$ cat src/rtl/axi_mux_aw_w_scheduler_if.sv
// Handshake bundle between the AXI mux slave ports and the shared master port.
// The master modport is the scheduler's view; the slave modport is the environment's view.
interface axi_mux_aw_w_scheduler_if #(
    parameter int NoSlvPorts = 4
);
    localparam int IdxWidth = $clog2(NoSlvPorts);

    logic [NoSlvPorts-1:0] slv_aw_valid_i;
    logic [NoSlvPorts-1:0] slv_aw_ready_o;
    logic [NoSlvPorts-1:0] slv_w_valid_i;
    logic [NoSlvPorts-1:0] slv_w_last_i;
    logic [NoSlvPorts-1:0] slv_w_ready_o;
    logic                  mst_aw_valid_o;
    logic                  mst_aw_ready_i;
    logic [IdxWidth-1:0]   mst_aw_sel_o;
    logic                  mst_w_valid_o;
    logic                  mst_w_ready_i;
    logic [IdxWidth-1:0]   mst_w_sel_o;

    modport master (
        input  slv_aw_valid_i, slv_w_valid_i, slv_w_last_i, mst_aw_ready_i, mst_w_ready_i,
        output slv_aw_ready_o, slv_w_ready_o, mst_aw_valid_o, mst_aw_sel_o, mst_w_valid_o, mst_w_sel_o
    );

    modport slave (
        output slv_aw_valid_i, slv_w_valid_i, slv_w_last_i, mst_aw_ready_i, mst_w_ready_i,
        input  slv_aw_ready_o, slv_w_ready_o, mst_aw_valid_o, mst_aw_sel_o, mst_w_valid_o, mst_w_sel_o
    );
endinterface

$ cat src/rtl/axi_mux_aw_w_scheduler.sv
// Round-robin AW arbiter with a W-order FIFO that steers W beats in AW acceptance order.
// Define AXI_MUX_W_FALLTHROUGH_EN to forward W in the same cycle as an AW accepted into an empty FIFO.
module axi_mux_aw_w_scheduler #(
    parameter  int NoSlvPorts = 4,
    parameter  int MaxWTrans  = 8,
    localparam int IdxWidth   = $clog2(NoSlvPorts)
) (
    input  logic                         clk_i,
    input  logic                         rst_i,
    axi_mux_aw_w_scheduler_if.master     io_bus,
    output logic [$clog2(MaxWTrans):0]   w_usage_o
);
    localparam int PtrWidth = $clog2(MaxWTrans);

    typedef enum logic {IDLE, LOCKED} awState_e;

    awState_e            r_state;
    awState_e            w_nextState;
    logic [IdxWidth-1:0] r_rrPtr;
    logic [IdxWidth-1:0] r_lockIdx;
    logic [IdxWidth-1:0] r_fifo [MaxWTrans];
    logic [PtrWidth-1:0] r_wrPtr;
    logic [PtrWidth-1:0] r_rdPtr;
    logic [PtrWidth:0]   r_usage;

    logic                w_full;
    logic                w_empty;
    logic [IdxWidth:0]   w_candidate;
    logic                w_arbFound;
    logic [IdxWidth-1:0] w_arbIdx;
    logic                w_grantValid;
    logic [IdxWidth-1:0] w_grantIdx;
    logic                w_awValid;
    logic                w_awHs;
    logic                w_fallThrough;
    logic                w_wActive;
    logic [IdxWidth-1:0] w_wIdx;
    logic                w_wValid;
    logic                w_wLast;
    logic                w_push;
    logic                w_pop;

    assign w_full    = (r_usage == (PtrWidth+1)'(MaxWTrans));
    assign w_empty   = (r_usage == '0);
    assign w_usage_o = r_usage;

    // Search starts at the round-robin pointer and wraps, so the first hit is the fair winner.
    always_comb begin
        w_arbFound  = 1'b0;
        w_arbIdx    = '0;
        w_candidate = '0;
        for (int i = 0; i < NoSlvPorts; i++) begin
            w_candidate = {1'b0, r_rrPtr} + (IdxWidth+1)'(i);
            if (w_candidate >= (IdxWidth+1)'(NoSlvPorts))
                w_candidate = w_candidate - (IdxWidth+1)'(NoSlvPorts);
            if (!w_arbFound && io_bus.slv_aw_valid_i[w_candidate[IdxWidth-1:0]]) begin
                w_arbFound = 1'b1;
                w_arbIdx   = w_candidate[IdxWidth-1:0];
            end
        end
    end

    always_comb begin
        w_grantValid = (r_state == LOCKED) | w_arbFound;
        w_grantIdx   = (r_state == LOCKED) ? r_lockIdx : w_arbIdx;
        w_awValid    = !rst_i & w_grantValid & !w_full;
        w_awHs       = w_awValid & io_bus.mst_aw_ready_i;
        w_nextState  = r_state;
        case (r_state)
            IDLE:    if (w_awValid && !io_bus.mst_aw_ready_i) w_nextState = LOCKED;
            LOCKED:  if (w_awHs) w_nextState = IDLE;
            default: w_nextState = IDLE;
        endcase
        io_bus.slv_aw_ready_o = '0;
        if (w_awValid)
            io_bus.slv_aw_ready_o[w_grantIdx] = io_bus.mst_aw_ready_i;
        io_bus.mst_aw_valid_o = w_awValid;
        io_bus.mst_aw_sel_o   = w_awValid ? w_grantIdx : '0;
    end

    // With fall-through, an empty FIFO lets the AW winner drive W directly; a finished burst never enters the FIFO.
    always_comb begin
`ifdef AXI_MUX_W_FALLTHROUGH_EN
        w_fallThrough = w_empty & w_awHs;
`else
        w_fallThrough = 1'b0;
`endif
        w_wActive = !rst_i & (!w_empty | w_fallThrough);
        w_wIdx    = w_empty ? w_grantIdx : r_fifo[r_rdPtr];
        w_wValid  = w_wActive & io_bus.slv_w_valid_i[w_wIdx];
        w_wLast   = w_wValid & io_bus.mst_w_ready_i & io_bus.slv_w_last_i[w_wIdx];
        w_pop     = w_wLast & !w_empty;
        w_push    = w_awHs & !(w_fallThrough & w_wLast);
        io_bus.slv_w_ready_o = '0;
        if (w_wActive)
            io_bus.slv_w_ready_o[w_wIdx] = io_bus.mst_w_ready_i;
        io_bus.mst_w_valid_o = w_wValid;
        io_bus.mst_w_sel_o   = w_wValid ? w_wIdx : '0;
    end

    always_ff @(posedge clk_i or posedge rst_i) begin
        if (rst_i) begin
            r_state   <= IDLE;
            r_lockIdx <= '0;
            r_rrPtr   <= '0;
        end else begin
            r_state <= w_nextState;
            if (r_state == IDLE && w_nextState == LOCKED)
                r_lockIdx <= w_grantIdx;
            if (w_awHs)
                r_rrPtr <= (w_grantIdx == IdxWidth'(NoSlvPorts-1)) ? '0 : w_grantIdx + 1'b1;
        end
    end

    always_ff @(posedge clk_i or posedge rst_i) begin
        if (rst_i) begin
            r_wrPtr <= '0;
            r_rdPtr <= '0;
            r_usage <= '0;
        end else begin
            if (w_push) r_wrPtr <= r_wrPtr + 1'b1;
            if (w_pop)  r_rdPtr <= r_rdPtr + 1'b1;
            if (w_push && !w_pop)      r_usage <= r_usage + 1'b1;
            else if (w_pop && !w_push) r_usage <= r_usage - 1'b1;
        end
    end

    always_ff @(posedge clk_i) begin
        if (w_push)
            r_fifo[r_wrPtr] <= w_grantIdx;
    end
endmodule
$ cat src/flat_wrapper.sv
// flat-port wrapper written by rule: the top's interface ports become plain ports
module axi_mux_aw_w_scheduler_flat 
#(
    parameter  int NoSlvPorts = 4,
    parameter  int MaxWTrans  = 8,
    localparam int IdxWidth   = $clog2(NoSlvPorts)
)
  (clk_i, rst_i, w_usage_o, io_bus_slv_aw_valid_i, io_bus_slv_w_valid_i, io_bus_slv_w_last_i, io_bus_mst_aw_ready_i, io_bus_mst_w_ready_i, io_bus_slv_aw_ready_o, io_bus_slv_w_ready_o, io_bus_mst_aw_valid_o, io_bus_mst_aw_sel_o, io_bus_mst_w_valid_o, io_bus_mst_w_sel_o);
  axi_mux_aw_w_scheduler_if #(.NoSlvPorts(NoSlvPorts)) io_bus_i ();
  input  logic clk_i;
  input  logic rst_i;
  output logic [$clog2(MaxWTrans):0] w_usage_o;
  input wire logic [$bits(io_bus_i.slv_aw_valid_i)-1:0] io_bus_slv_aw_valid_i;
  input wire logic [$bits(io_bus_i.slv_w_valid_i)-1:0] io_bus_slv_w_valid_i;
  input wire logic [$bits(io_bus_i.slv_w_last_i)-1:0] io_bus_slv_w_last_i;
  input wire logic [$bits(io_bus_i.mst_aw_ready_i)-1:0] io_bus_mst_aw_ready_i;
  input wire logic [$bits(io_bus_i.mst_w_ready_i)-1:0] io_bus_mst_w_ready_i;
  output wire logic [$bits(io_bus_i.slv_aw_ready_o)-1:0] io_bus_slv_aw_ready_o;
  output wire logic [$bits(io_bus_i.slv_w_ready_o)-1:0] io_bus_slv_w_ready_o;
  output wire logic [$bits(io_bus_i.mst_aw_valid_o)-1:0] io_bus_mst_aw_valid_o;
  output wire logic [$bits(io_bus_i.mst_aw_sel_o)-1:0] io_bus_mst_aw_sel_o;
  output wire logic [$bits(io_bus_i.mst_w_valid_o)-1:0] io_bus_mst_w_valid_o;
  output wire logic [$bits(io_bus_i.mst_w_sel_o)-1:0] io_bus_mst_w_sel_o;
  assign io_bus_i.slv_aw_valid_i = io_bus_slv_aw_valid_i;
  assign io_bus_i.slv_w_valid_i = io_bus_slv_w_valid_i;
  assign io_bus_i.slv_w_last_i = io_bus_slv_w_last_i;
  assign io_bus_i.mst_aw_ready_i = io_bus_mst_aw_ready_i;
  assign io_bus_i.mst_w_ready_i = io_bus_mst_w_ready_i;
  assign io_bus_slv_aw_ready_o = io_bus_i.slv_aw_ready_o;
  assign io_bus_slv_w_ready_o = io_bus_i.slv_w_ready_o;
  assign io_bus_mst_aw_valid_o = io_bus_i.mst_aw_valid_o;
  assign io_bus_mst_aw_sel_o = io_bus_i.mst_aw_sel_o;
  assign io_bus_mst_w_valid_o = io_bus_i.mst_w_valid_o;
  assign io_bus_mst_w_sel_o = io_bus_i.mst_w_sel_o;
  axi_mux_aw_w_scheduler #(.NoSlvPorts(NoSlvPorts), .MaxWTrans(MaxWTrans)) u_core (.clk_i(clk_i), .rst_i(rst_i), .io_bus(io_bus_i), .w_usage_o(w_usage_o));
endmodule
$ cat config.mk
export PLATFORM = ihp-sg13g2
export DESIGN_NAME = axi_mux_aw_w_scheduler_flat
export DESIGN_NICKNAME = d
export VERILOG_FILES = /design/src/rtl/axi_mux_aw_w_scheduler_if.sv /design/src/rtl/axi_mux_aw_w_scheduler.sv /design/src/flat_wrapper.sv
export SDC_FILE = /design/constraint.sdc
export NUM_CORES = 1
export LEC_CHECK = 0
export BUFFER_PORTS_ARGS = -buffer_cell sg13g2_buf_2
export CAP_MARGIN = 40
export CORE_UTILIZATION = 40
export DETAILED_ROUTE_END_ITERATION = 10
export MAX_ROUTING_LAYER = Metal4
export PLACE_DENSITY_LB_ADDON = 0.3
export SLEW_MARGIN = 20
export SYNTH_ARGS = -nofsm -noshare
export SYNTH_HDL_FRONTEND = slang
export SYNTH_SLANG_ARGS = --single-unit
$ cat constraint.sdc
create_clock -name clk_i -period 1.8 [get_ports clk_i]
set_input_delay 0.09 -clock clk_i [delete_from_list [all_inputs] [get_ports clk_i]]
set_output_delay 0.09 -clock clk_i [all_outputs]
set_load 0.005 [all_outputs]
==> results of run 1 <==
==> how the worst max path moves through the flow <==
stage / start / to / slack (ps) / cells past startpoint
floorplan: u_core.r_rdPtr[0] / u_core.w_usage_o[1] / 280 / 9
global placement: u_core.r_rdPtr[0] / u_core.r_rdPtr[1] / 190 / 8
detailed placement: u_core.r_rdPtr[0] / u_core.r_rdPtr[1] / 150 / 8
CTS: u_core.w_usage_o[0] / io_bus_slv_aw_ready_o[2] / 30 / 9
global route: u_core.w_usage_o[0] / io_bus_slv_aw_ready_o[0] / -40 / 9
finish: u_core.r_rdPtr[0] / io_bus_mst_w_sel_o[0] / 130 / 8
==> routing by layer <==
layer   global-route usage (%)  vias up  part of all wire [%]
Metal5                       -        -                     0
Metal4                       0        0                  0.61
Metal3                    8.66       12                    48
Metal2                    12.1      632                    52
Metal1                       -      758                     -
==> worst reg2reg max path, delay by kind of cell, from the launching register on <==
| family | cells | stage delay, ps |
|---|---|---|
| muxes | 2 | 390 |
| xor gates and xnor gates | 1 | 100 |
| and+or+nand+nor | 4 | 630 |
| DFF | 1 | 230 |
| buffers and inverters | 1 | 140 |
==> cell families after synthesis <==
| logic type | after synthesis | synth area share (%) |
|---|---|---|
| and+or+nand+nor | 70 | 19.2 |
| DFF | 31 | 47.0 |
| muxes | 29 | 20.1 |
| buffers and inverters | 19 | 4.22 |
| AOI/OAI and AO/OA | 14 | 4.33 |
| xor gates and xnor gates | 11 | 4.95 |
| other | 1 | 0.225 |
==> report_power, final <==
| part | switching (uW) | internal (uW) |
|---|---|---|
| sequential | 184 | 1360 |
| combinational | 400 | 636 |
| clock | 159 | 184 |
==> sequential cells by signal, indices dropped and copies added, names as in the netlist <==
name / count
u_core.r_wrPtr: 3
u_core.r_lockIdx: 2
u_core.r_fifo: 16
u_core.r_rdPtr: 3
u_core.r_rrPtr: 2
u_core.w_usage_o: 4
u_core.r_state: 1
==> what timing repair did <==
item | in CTS | in global routing
gates cloned | 0 | 0
hold buffers | 0 | 0
setup endpoints to repair | 6 | 7
setup buffers | 0 | 3
pin swaps | 0 | 2
gates resized for setup | 2 | 6
==> stage by stage <==
step                      setup slack [ps]  std cells  setup TNS (ps)  util (%)  power, uW
final                                  127        240               0      49.4       2920
after CTS                             28.0        237               0      48.8       2890
after global placement                 190        227               0      47.0       2530
after detailed placement               146        227               0      47.0       2540
after floorplan                        276        190               0         -       2260
after global routing                 -36.5        240           -91.6      49.4       3090
==> placed cells by master, fill, tap and decap left out, types with 5 or more instances in the layout <==
cell      count
nor2_1       13
tiehi        16
buf_4         9
and2_1        6
nand4_1       5
buf_2        34
xnor2_1       9
nand2b_1      9
mux2_1       22
a21oi_1       5
o21ai_1       6
dfrbpq_1     28
inv_1        11
buf_1        14
mux4_1        6
nand3_1       5
nand2_1      14
==> final cells by class <==
cell class                 instances  area share [%]
clock buffer                       9            3.41
multi-input combinational        124            40.9
timing repair buffer              49            11.3
tie                               16            3.03
clock inverter                     1           0.142
sequential                        31            39.8
inverter                          10            1.42
==> summary.md, run 1 <==
The flow ran to the end, and the final reports show no timing, DRC or antenna violations. STA puts the critical path data required time at 1710 ps. After detailed routing, the wire length on Metal2 is 2870 um. The top cell type by area accounts for 47.0% of the synthesized area. The biggest area contributor in the post-synthesis netlist is dfrbpq_1. After synthesis, the cell types taking the most area are dfrbpq_1, mux2_1, mux4_1.

Entering global routing, the biggest net connects 9 pins. The path class of the tightest hold or removal check is in -> reg. The endpoint identified for the worst register-to-register timing path is u_core.r_rdPtr[1].

The tools report the slack of the worst reg-to-reg path as 190 ps. The startpoint identified for the worst register-to-register timing path is u_core.w_usage_o[0]. The core region is 7760 sq um.

The floorplan die height is 125 um. Counting distinct cell types in the post-synthesis netlist gives 28. The headroom to the max-slew limit is 89.4%. TritonCTS built the clock tree.

The longest clock path from root to sink contains 2 buffers. The path type of the worst setup path was reg -> out. The worst min-delay path startpoint was io_bus_mst_aw_ready_i. The tools report the data arrival time of the critical path as 1580 ps. The detail route stage leaves a number of antenna-violating nets equal to 0. The synthesis-stage register bit count is 31, and the final clock period utilization by the worst path is 92.9%.

The tools report the total iterations of the first detailed-routing run as 4. Setup repair after global routing could not meet its margin everywhere. Number of max-fanout violations in the final report: 0. The run gives 0 as the number of endpoints failing setup at the final stage.

Across the VDD grid, the largest voltage drop is 3200 uV. For the pin with the worst max-slew slack, the measured transition is 265 ps. The highest cell delay on the worst timing path is 260 ps, and the static leakage is 0.266 uW.

The worst hold path was traced through 3 stages. The flow inserted 0 tap cells. Summed over all nets, wire length on Metal3 after detailed routing comes to 2650 um.

The upper clock frequency limit came out at 0.598 GHz. Routability-driven placement finished with a final weighted congestion of 0.628. The biggest fanout along the worst timing path was 6; the number of sinks driven by the clock tree was 31. The element type at the critical path start was a register.

After detailed placement, the total cell area comes to 3650 sq um. The repair_antennas step left the layout with diodes totalling 0. The slowest cell on the critical path was dfrbpq_2.

The count of buffer and inverter cells on the critical path is 2, and the final period demand of the worst path is 1670 ps. The cell count of the worst reg-to-reg path works out to 8. Buffers inserted during clock tree synthesis total 9. The most used flip-flop cell after synthesis is dfrbpq_1. Power spread over the standard cell area amounts to 762 nW/um^2. The total overflow left after global routing is 0. The tools report the total track usage as 7.11%.

The tool flagged a number of max-cap violations equal to 0. The max-slew violation total from the final report was 0. The tools report the number of nets in the layout as 257. For this block, the routed nets add up to 5550 um of wire. The number of failing hold endpoints at the final stage is 0, and the count of mapped cells out of synthesis is 175. The clock transition at the register clock pins on the worst setup and hold paths after CTS works out to 40 ps. In this run the count of I/O pins placed on the die edge is 34. The layout-stage area growth over the synthesis result was 18.8%.

The number of global-route vias before repair was 1460; the area of all placed cells without fillers was 3830 sq um. The combined area of the multi-input logic cells was 1570 sq um. In the detailed route, the total length drawn on Metal4 is 34 um.

The layout has 444 filler cells. STA classifies the critical path endpoint as a primary output. The floorplan step defined a die boundary enclosing 15600 sq um. The synthesis warning total was 1. The total of buffers placed on input and output ports is 33, and the worst hold margin is 83.2 ps. By count the netlist is led by dfrbpq_1, mux2_1, nand2_1.

dfrbpq_1 is the most common cell in the netlist. The gate family responsible for the most delay along the worst path was multiplexers. The share of synthesized area occupied by flip-flops and latches was 47.0%; the width of the die was 125 um.

In the routed design, unresolved DRC markers number 0. Traced cell by cell, the critical path runs through mux4_1 -> mux2_1 -> mux2_1 -> buf_8 -> mux4_1 -> and2_1 -> and2_1 -> buf_2. The final route contains 1402 vias.

The first global-routing pass estimated 8680 um of wire. The post-route netlist has 20.8% of its cells at a drive strength greater than 1. The worst hold path terminates at u_core.r_state.

The H-tree was split into 3 levels. The via-per-instance ratio was 5.84; the number of cell rows was 23. The cell area that synthesis handed to floorplanning was 3230 sq um. The number of antenna violations at the first check in global routing was 0; the mean instance size in the synthesized netlist was 18.4 sq um. The first-iteration detailed-routing DRC count was 56; the wire length per cell after detailed routing was 23.1 um.

The tree is rooted in a buf_4. Once the floorplan was initialized, standard cells occupied 41.6% of the core. Across the whole layout, storage elements account for 1520 sq um. Across the routed clock network, the largest skew measured is 4.95 ps. The wire-length estimate of the detail-placed layout is 4450 um.

The clock reaches the later pin of the worst-skew pair after 220 ps.
Power figures use the tool's default switching activity.
==> run 2: changes to the inputs <==
Settings changed: CORE_UTILIZATION 40 to 50, CTS_BUF_LIST from default to sg13g2_buf_2 sg13g2_buf_4 sg13g2_buf_8.
==> run 2 against run 1 <==
Worst setup slack got worse by 31 ps. Sequential share of layout area decreased by 0.66 points. Sequential power about the same. Clock skew decreased by 0.72 ps. Power increased by 1.2%. Maximum frequency decreased by 1.8%. Final area increased by 1.6%. Cell count increased by 2.9%. Combinational power increased by 4%. Critical path depth increased by 1. Routed wire length increased by 9.1%.
==> summary.md, run 2 (synthesized netlist as in run 1, its figures left out) <==
The number of global-route vias before repair is 1508 (was 1460), and the highest cell delay on the worst timing path is 240 ps (was 260 ps). The CTS H-tree depth is 3 (unchanged). The logs give 20 (was 23) for the number of cell rows and 0 (unchanged) for the number of tap instances.

The required time at the endpoint of the critical path was 1890 ps (was 1710 ps); the share of total power consumed by net switching was 26.4% (was 25.4%). The run gives 36.4% (was 35.5%) as the part of the power in combinational logic. The tools report the total iterations of the first detailed-routing run as 4 (unchanged). The tools report the cell at the root of the clock tree as buf_4 (unchanged).

Switching component of the power: 779 uW (was 744 uW). The floorplan die height is 115 um (was 125 um), and the clock transition at the register clock pins on the worst setup and hold paths after CTS is 40 ps (about the same). The flow ran to the end, and the final reports show no timing, DRC or antenna violations. Slowest cell on the critical path: mux4_1 (was dfrbpq_2). The run gives 0 (unchanged) as the number of failing hold endpoints at the final stage. The biggest fanout along the worst timing path came out at 7 (was 6). The number of flip-flops in the largest register is 16 (unchanged).

The tools report the global placement routability congestion as 0.706 (was 0.628). Upper clock frequency limit: 0.587 GHz (was 0.598 GHz). The instance area after placement was 3650 sq um (unchanged); the number of antenna violations at the first check in global routing was 0 (unchanged). Crit path cell chain: buf_1 -> mux4_1 -> mux2_1 -> mux2_2 -> mux4_1 -> or2_2 -> buf_1 -> nor2_1 -> xnor2_1 (was mux4_1 -> mux2_1 -> mux2_1 -> buf_8 -> mux4_1 -> and2_1 -> and2_1 -> buf_2). The class of the tightest hold or removal check is in -> reg (unchanged). For the core region area, the log shows 6020 sq um (was 7760 sq um). For the first-iteration detailed-routing DRC count, the log shows 85 (was 56).

Area of all placed cells without fillers: 3890 sq um (was 3830 sq um). The part of the power in the clock network was 11.5% (was 11.7%); the clock tree buffer depth was 2 (unchanged). The cell internal power dissipation was 2180 uW (about the same).

The run gives 4760 um (was 4450 um) as the HPWL reported at the end of detailed placement. The effective utilization at floorplan was 53.6% (was 41.6%); the data arrival time of the critical path was 1790 ps (was 1580 ps). The total congestion overflow after global routing was 0 (unchanged); the global-route wire length before repair was 9510 um (was 8680 um).

The total track usage was 8.91% (was 7.11%); the count of inserted antenna diode cells was 0 (unchanged). The final clock period utilization by the worst path works out to 94.6% (was 92.9%). The worst-case vdd ir drop came out at 3730 uV (was 3200 uV). The static leakage came out at 0.157 uW (was 0.266 uW). The overall power after layout was 2960 uW (was 2920 uW).

For the largest net degree at the start of global routing, the log shows 9 (unchanged). For the total CTS buffers, the log shows 9 (unchanged). Leading cell types in the layout, fill and taps excluded: buf_2, dfrbpq_1, mux2_1 (unchanged).

The run gives 4.23 ps (was 4.95 ps) as the final worst clock skew. Layout-stage area growth over the synthesis result: 20.6% (was 18.8%). The width of the die is 115 um (was 125 um), and the final standard cell count with taps included and fillers excluded is 247 (was 240). The final period demand of the worst path is 1700 ps (was 1670 ps). The DRC violation count after routing is 0 (unchanged).

For the headroom to the max-slew limit, the log shows 88.5% (was 89.4%). The via-per-instance ratio works out to 5.99 (was 5.84). The tools report the final antenna-violating net count as 0 (unchanged). The logs give 0 (unchanged) for the number of max-fanout violations in the final report and 34 (unchanged) for the number of top-level pins. The gate family responsible for the most delay along the worst path is multiplexers (unchanged). TritonCTS built the clock tree.

The setup slack at placement came out at 73.2 ps (was 146 ps). The final wirelength was 6050 um (was 5550 um). The number of sinks driven by the clock tree came out at 31 (unchanged). The die footprint was 13300 sq um (was 15600 sq um); the number of vias after detailed routing was 1480 (was 1402). The slack of the critical path was 96.4 ps (was 127 ps); the actual transition at the worst max-transition pin was 288 ps (was 265 ps).

The wire length per cell after detailed routing came out at 24.5 um (was 23.1 um). For the max capacitance violation total, the log shows 0 (unchanged). The leading cell type in the layout, fill and taps excluded is buf_2 (unchanged). The number of nets in the layout is 264 (was 257).

Register name with the most flops: u_core.r_fifo (unchanged). The total power divided by cell area was 760 nW/um^2 (was 762 nW/um^2); the max-slew violation total from the final report was 0 (unchanged). The fraction of layout instances using a drive strength above 1 was 21.9% (was 20.8%). The clock insertion delay at the later pin of the skew report is 220 ps (about the same).

The path type of the worst setup path is reg -> reg (was reg -> out). The tools report the element type at the critical path start as a register (unchanged). The count of buffer and inverter cells on the critical path was 2 (unchanged). Type of destination of the critical path: a register (was a primary output). The logs give 0 (unchanged) for the number of endpoints failing setup at the final stage and 52.1% (was 52.8%) for the share of total power in sequential cells. The total of buffers placed on input and output ports works out to 33 (unchanged). The cell count after placement was 227 (unchanged).
[run 2: per-stage QoR]
| step | hold WS, ps | util [%] | setup TNS (ps) |
|---|---|---|---|
| after detailed placement | 287 | 60.6 | 0 |
| after CTS | 91.4 | 62.9 | 0 |
| after global routing | 101 | 64.6 | -44.6 |
| after floorplan | 223 | - | 0 |
| after global placement | 277 | 60.6 | 0 |
| final | 93.8 | 64.6 | 0 |
[run 2: routing by layer]
layer | global-route usage [%] | routed length (um)
Metal2 | 16.1 | 3080
Metal3 | 10.2 | 2670
Metal4 | 0 | 300
Metal5 | - | 0
[run 2: power by group through the flow]
stage | Clock, uW | Sequential (uW) | Combinational, uW
floorplan | 0 | 1470 | 797
global placement | 0 | 1540 | 959
detailed placement | 0 | 1550 | 994
CTS | 348 | 1540 | 1000
global route | 379 | 1560 | 1170
finish | 340 | 1540 | 1080
[run 2: cell type report]
cell class	instances	area, sq um
Tie cell	16	116
Clock buffer	9	131
Sequential cell	31	1520
Inverter	10	54.4
Multi-Input combinational cell	124	1590
Fill cell	296	2130
Clock inverter	1	5.44
Timing Repair Buffer	56	477
[run 2: worst min-delay path, cell delays in order]
cell and delay, ps:
buf_2 60, nand2b_1 80, o21ai_1 50
[run 2: final timing paths]
path	end	cells after the start	from	slack, ps
min in group asynchronous	u_core.r_rdPtr[0]	2	rst_i	280
worst max register to register	u_core.r_rdPtr[1]	9	u_core.r_rdPtr[0]	100
max in group asynchronous	u_core.r_rrPtr[1]	3	rst_i	1210
worst min-delay path	u_core.r_state	3	io_bus_mst_aw_ready_i	90
worst min register to register	u_core.r_lockIdx[0]	2	u_core.r_lockIdx[0]	300
worst max-delay path	u_core.r_rdPtr[1]	9	u_core.r_rdPtr[0]	100
[run 2: what timing repair did]
action,CTS,global route
pin swaps,0,2
setup buffers,0,10
hold endpoints to repair,0,0
resized for setup,2,8
hold buffers,0,0
endpoints found under the setup margin,6,12
==> run 3: changes to the inputs <==
Settings changed: CORE_MARGIN from default to 25, CTS_BUF_LIST sg13g2_buf_2 sg13g2_buf_4 sg13g2_buf_8 to default.
==> run 3 against run 2 <==
Non-clock buffer count shrank 9. Core utilization shrank 1.2 points. Die area grew 28%. Clock skew is essentially flat. Clock power grew 1%. First-iteration DRC count shrank 12%. Routed wire length grew 5.0%. Clock-buffer cell count is the same. Worst setup slack gained 19 ps. Global-route usage shrank 1.8 points. Critical path type unchanged. Largest power group unchanged.
==> summary.md, run 3 (synthesized netlist as in run 1, its figures left out) <==
The flow ran to the end, and the final reports show no timing, DRC or antenna violations. The logs give 4.71 ps (was 4.23 ps) for the final worst clock skew and 34 (unchanged) for the number of top-level pins. The core region area is 6020 sq um (unchanged), and the width of the die is 130 um (was 115 um).

The cell at the root of the clock tree is buf_4 (unchanged). For the number of sinks driven by the clock tree, the log shows 31 (unchanged). The path type of the worst setup path is reg -> reg (unchanged). The logs give 0 ps (unchanged) for the final-layout setup total negative slack and 85.8 ps (was 93.8 ps) for the worst hold margin. The tools report the largest net degree at the start of global routing as 9 (unchanged). The tools report the global-route wire length before repair as 9880 um (was 9510 um). The max-slew violation total from the final report came out at 0 (unchanged). The tools report the max capacitance violation total as 0 (unchanged). The area of all placed cells without fillers was 3820 sq um (was 3890 sq um); the clock transition at the register clock pins on the worst setup and hold paths after CTS was 40 ps (about the same). Via-per-instance ratio: 6.05 (was 5.99). The fraction of layout instances using a drive strength above 1 was 23.1% (was 21.9%). The number of flip-flops in the largest register was 16 (unchanged); the DRC violation count after routing was 0 (unchanged). Element type at the critical path start: a register (unchanged). The total power divided by cell area works out to 765 nW/um^2 (was 760 nW/um^2).

The actual transition at the worst max-transition pin was 291 ps (was 288 ps); the total track usage was 7.13% (was 8.91%). The register name with the most flops was u_core.r_fifo (unchanged). The effective utilization at floorplan is 53.6% (unchanged). The tools report the critical path startpoint as u_core.r_rdPtr[0] (unchanged). The logs give 3 (unchanged) for the CTS H-tree depth and 88.4% (was 88.5%) for the headroom to the max-slew limit.

The run gives 2920 uW (was 2960 uW) as the overall power after layout. Global placement routability congestion: 0.724 (was 0.706). The total of buffers placed on input and output ports is 33 (unchanged). The final antenna-violating net count came out at 0 (unchanged).

The required time at the endpoint of the critical path is 1880 ps (was 1890 ps). The clock insertion delay at the later pin of the skew report is 220 ps (about the same), and the final period demand of the worst path is 1690 ps (was 1700 ps). The final wirelength is 6360 um (was 6050 um), and the floorplan die height is 130 um (was 115 um). The class of the tightest hold or removal check is in -> reg (unchanged).

The total congestion overflow after global routing came out at 0 (unchanged). For the number of max-fanout violations in the final report, the log shows 0 (unchanged). The logs give 0.161 uW (was 0.157 uW) for the static leakage and 20 (unchanged) for the number of cell rows.

Setup repair after global routing left no endpoint under its margin. Biggest fanout along the worst timing path: 7 (unchanged). The run gives 1580 sq um (was 1590 sq um) as the combined area of the multi-input logic cells. The number of endpoints failing setup at the final stage came out at 0 (unchanged). The logs give 5150 um (was 4760 um) for the HPWL reported at the end of detailed placement and 4440 uV (was 3730 uV) for the worst-case vdd ir drop. The type of destination of the critical path is a register (unchanged). The run gives 1530 sq um (was 1520 sq um) as the storage element area. The source of the worst register-to-register timing path was u_core.r_rdPtr[0] (unchanged). The logs give 75 (was 85) for the first-iteration detailed-routing DRC count and 3650 sq um (unchanged) for the instance area after placement. Leading cell types in the layout, fill and taps excluded: buf_2, dfrbpq_1, mux2_1 (unchanged). The wire length per cell after detailed routing is 26.7 um (was 24.5 um), and the number of global-route vias before repair is 1496 (was 1508). The tools report the die footprint as 17000 sq um (was 13300 sq um). The tools report the worst min-delay path startpoint as io_bus_mst_aw_ready_i (unchanged).

The number of antenna violations at the first check in global routing was 0 (unchanged). The count of filler cells inserted in the layout is 292 (was 296), and the total CTS buffers is 9 (unchanged). Upper clock frequency limit: 0.593 GHz (was 0.587 GHz). The tools report the total iterations of the first detailed-routing run as 4 (unchanged). For the number of vias after detailed routing, the log shows 1440 (was 1480). For the fraction of the core area covered by cells at the end of the flow, the log shows 63.4% (was 64.6%). The leading cell type in the layout, fill and taps excluded is buf_2 (unchanged). The final clock period utilization by the worst path is 93.6% (was 94.6%), and the number of nets in the layout is 255 (was 264). The number of tap instances is 0 (unchanged), and the clock tree buffer depth is 2 (unchanged). Number of failing hold endpoints at the final stage: 0 (unchanged). TritonCTS built the clock tree. The layout-stage area growth over the synthesis result was 18.4% (was 20.6%); the count of inserted antenna diode cells was 0 (unchanged).

Data arrival time of the critical path: 1770 ps (was 1790 ps).
==> run 3: cell types whose count changed in the layout (fill, tap and decap cells not counted), sizes merged <==
cell  change
buf       -9
==> run 3: layer usage <==
metal   routed length, um  global-route usage [%]  vias up
Metal1                  -                       -      746
Metal2               3380                    12.9      661
Metal3               2820                    8.16       33
Metal4                155                       0        0
Metal5                  0                       -        -
==> run 3: layout make-up <==
| class | instances | area share, % |
|---|---|---|
| Multi-Input combinational cell | 124 | 41.4 |
| Sequential cell | 31 | 40.0 |
| Timing Repair Buffer | 47 | 10.6 |
| Clock buffer | 9 | 3.42 |
| Tie cell | 16 | 3.04 |
| Inverter | 10 | 1.42 |
| Clock inverter | 1 | 0.142 |
==> run 3: path summary, 6_finish.rpt <==
kind | endpoint | slack (ps) | cells after the start
worst max-delay path | u_core.r_rdPtr[1] | 120 | 8
worst min-delay path | u_core.r_state | 90 | 3
worst max register to register | u_core.r_rdPtr[1] | 120 | 8
worst min register to register | u_core.r_lockIdx[0] | 300 | 2
max in group asynchronous | u_core.r_wrPtr[1] | 1210 | 3
min in group asynchronous | u_core.w_usage_o[0] | 280 | 2
==> run 3: repair_timing <==
action	in CTS	in global routing
setup buffers	0	2
hold buffers	0	0
endpoints found under the setup margin	6	11
pin swaps	0	1
resized for setup	2	8
==> run 3: stage by stage <==
stage | cells | setup slack (ps)
after detailed placement | 227 | 105
after global placement | 227 | 196
after floorplan | 190 | 276
final | 238 | 115
after CTS | 236 | 0.468
after global routing | 238 | 3.17
==> run 3: critical path: stages (launching register included) <==
cell and delay [ps]:
dfrbpq_2 260, mux4_1 250, mux2_1 120, mux2_2 190, mux4_1 180, or2_1 190, buf_1 140, nor2_1 100
xnor2_1 110
==> run 3: power breakdown <==
| part | internal [uW] | switching, uW | total [uW] |
|---|---|---|---|
| Clock | 184 | 160 | 344 |
| Combinational | 603 | 409 | 1010 |
| Sequential | 1360 | 203 | 1570 |
| Total | 2150 | 772 | 2920 |
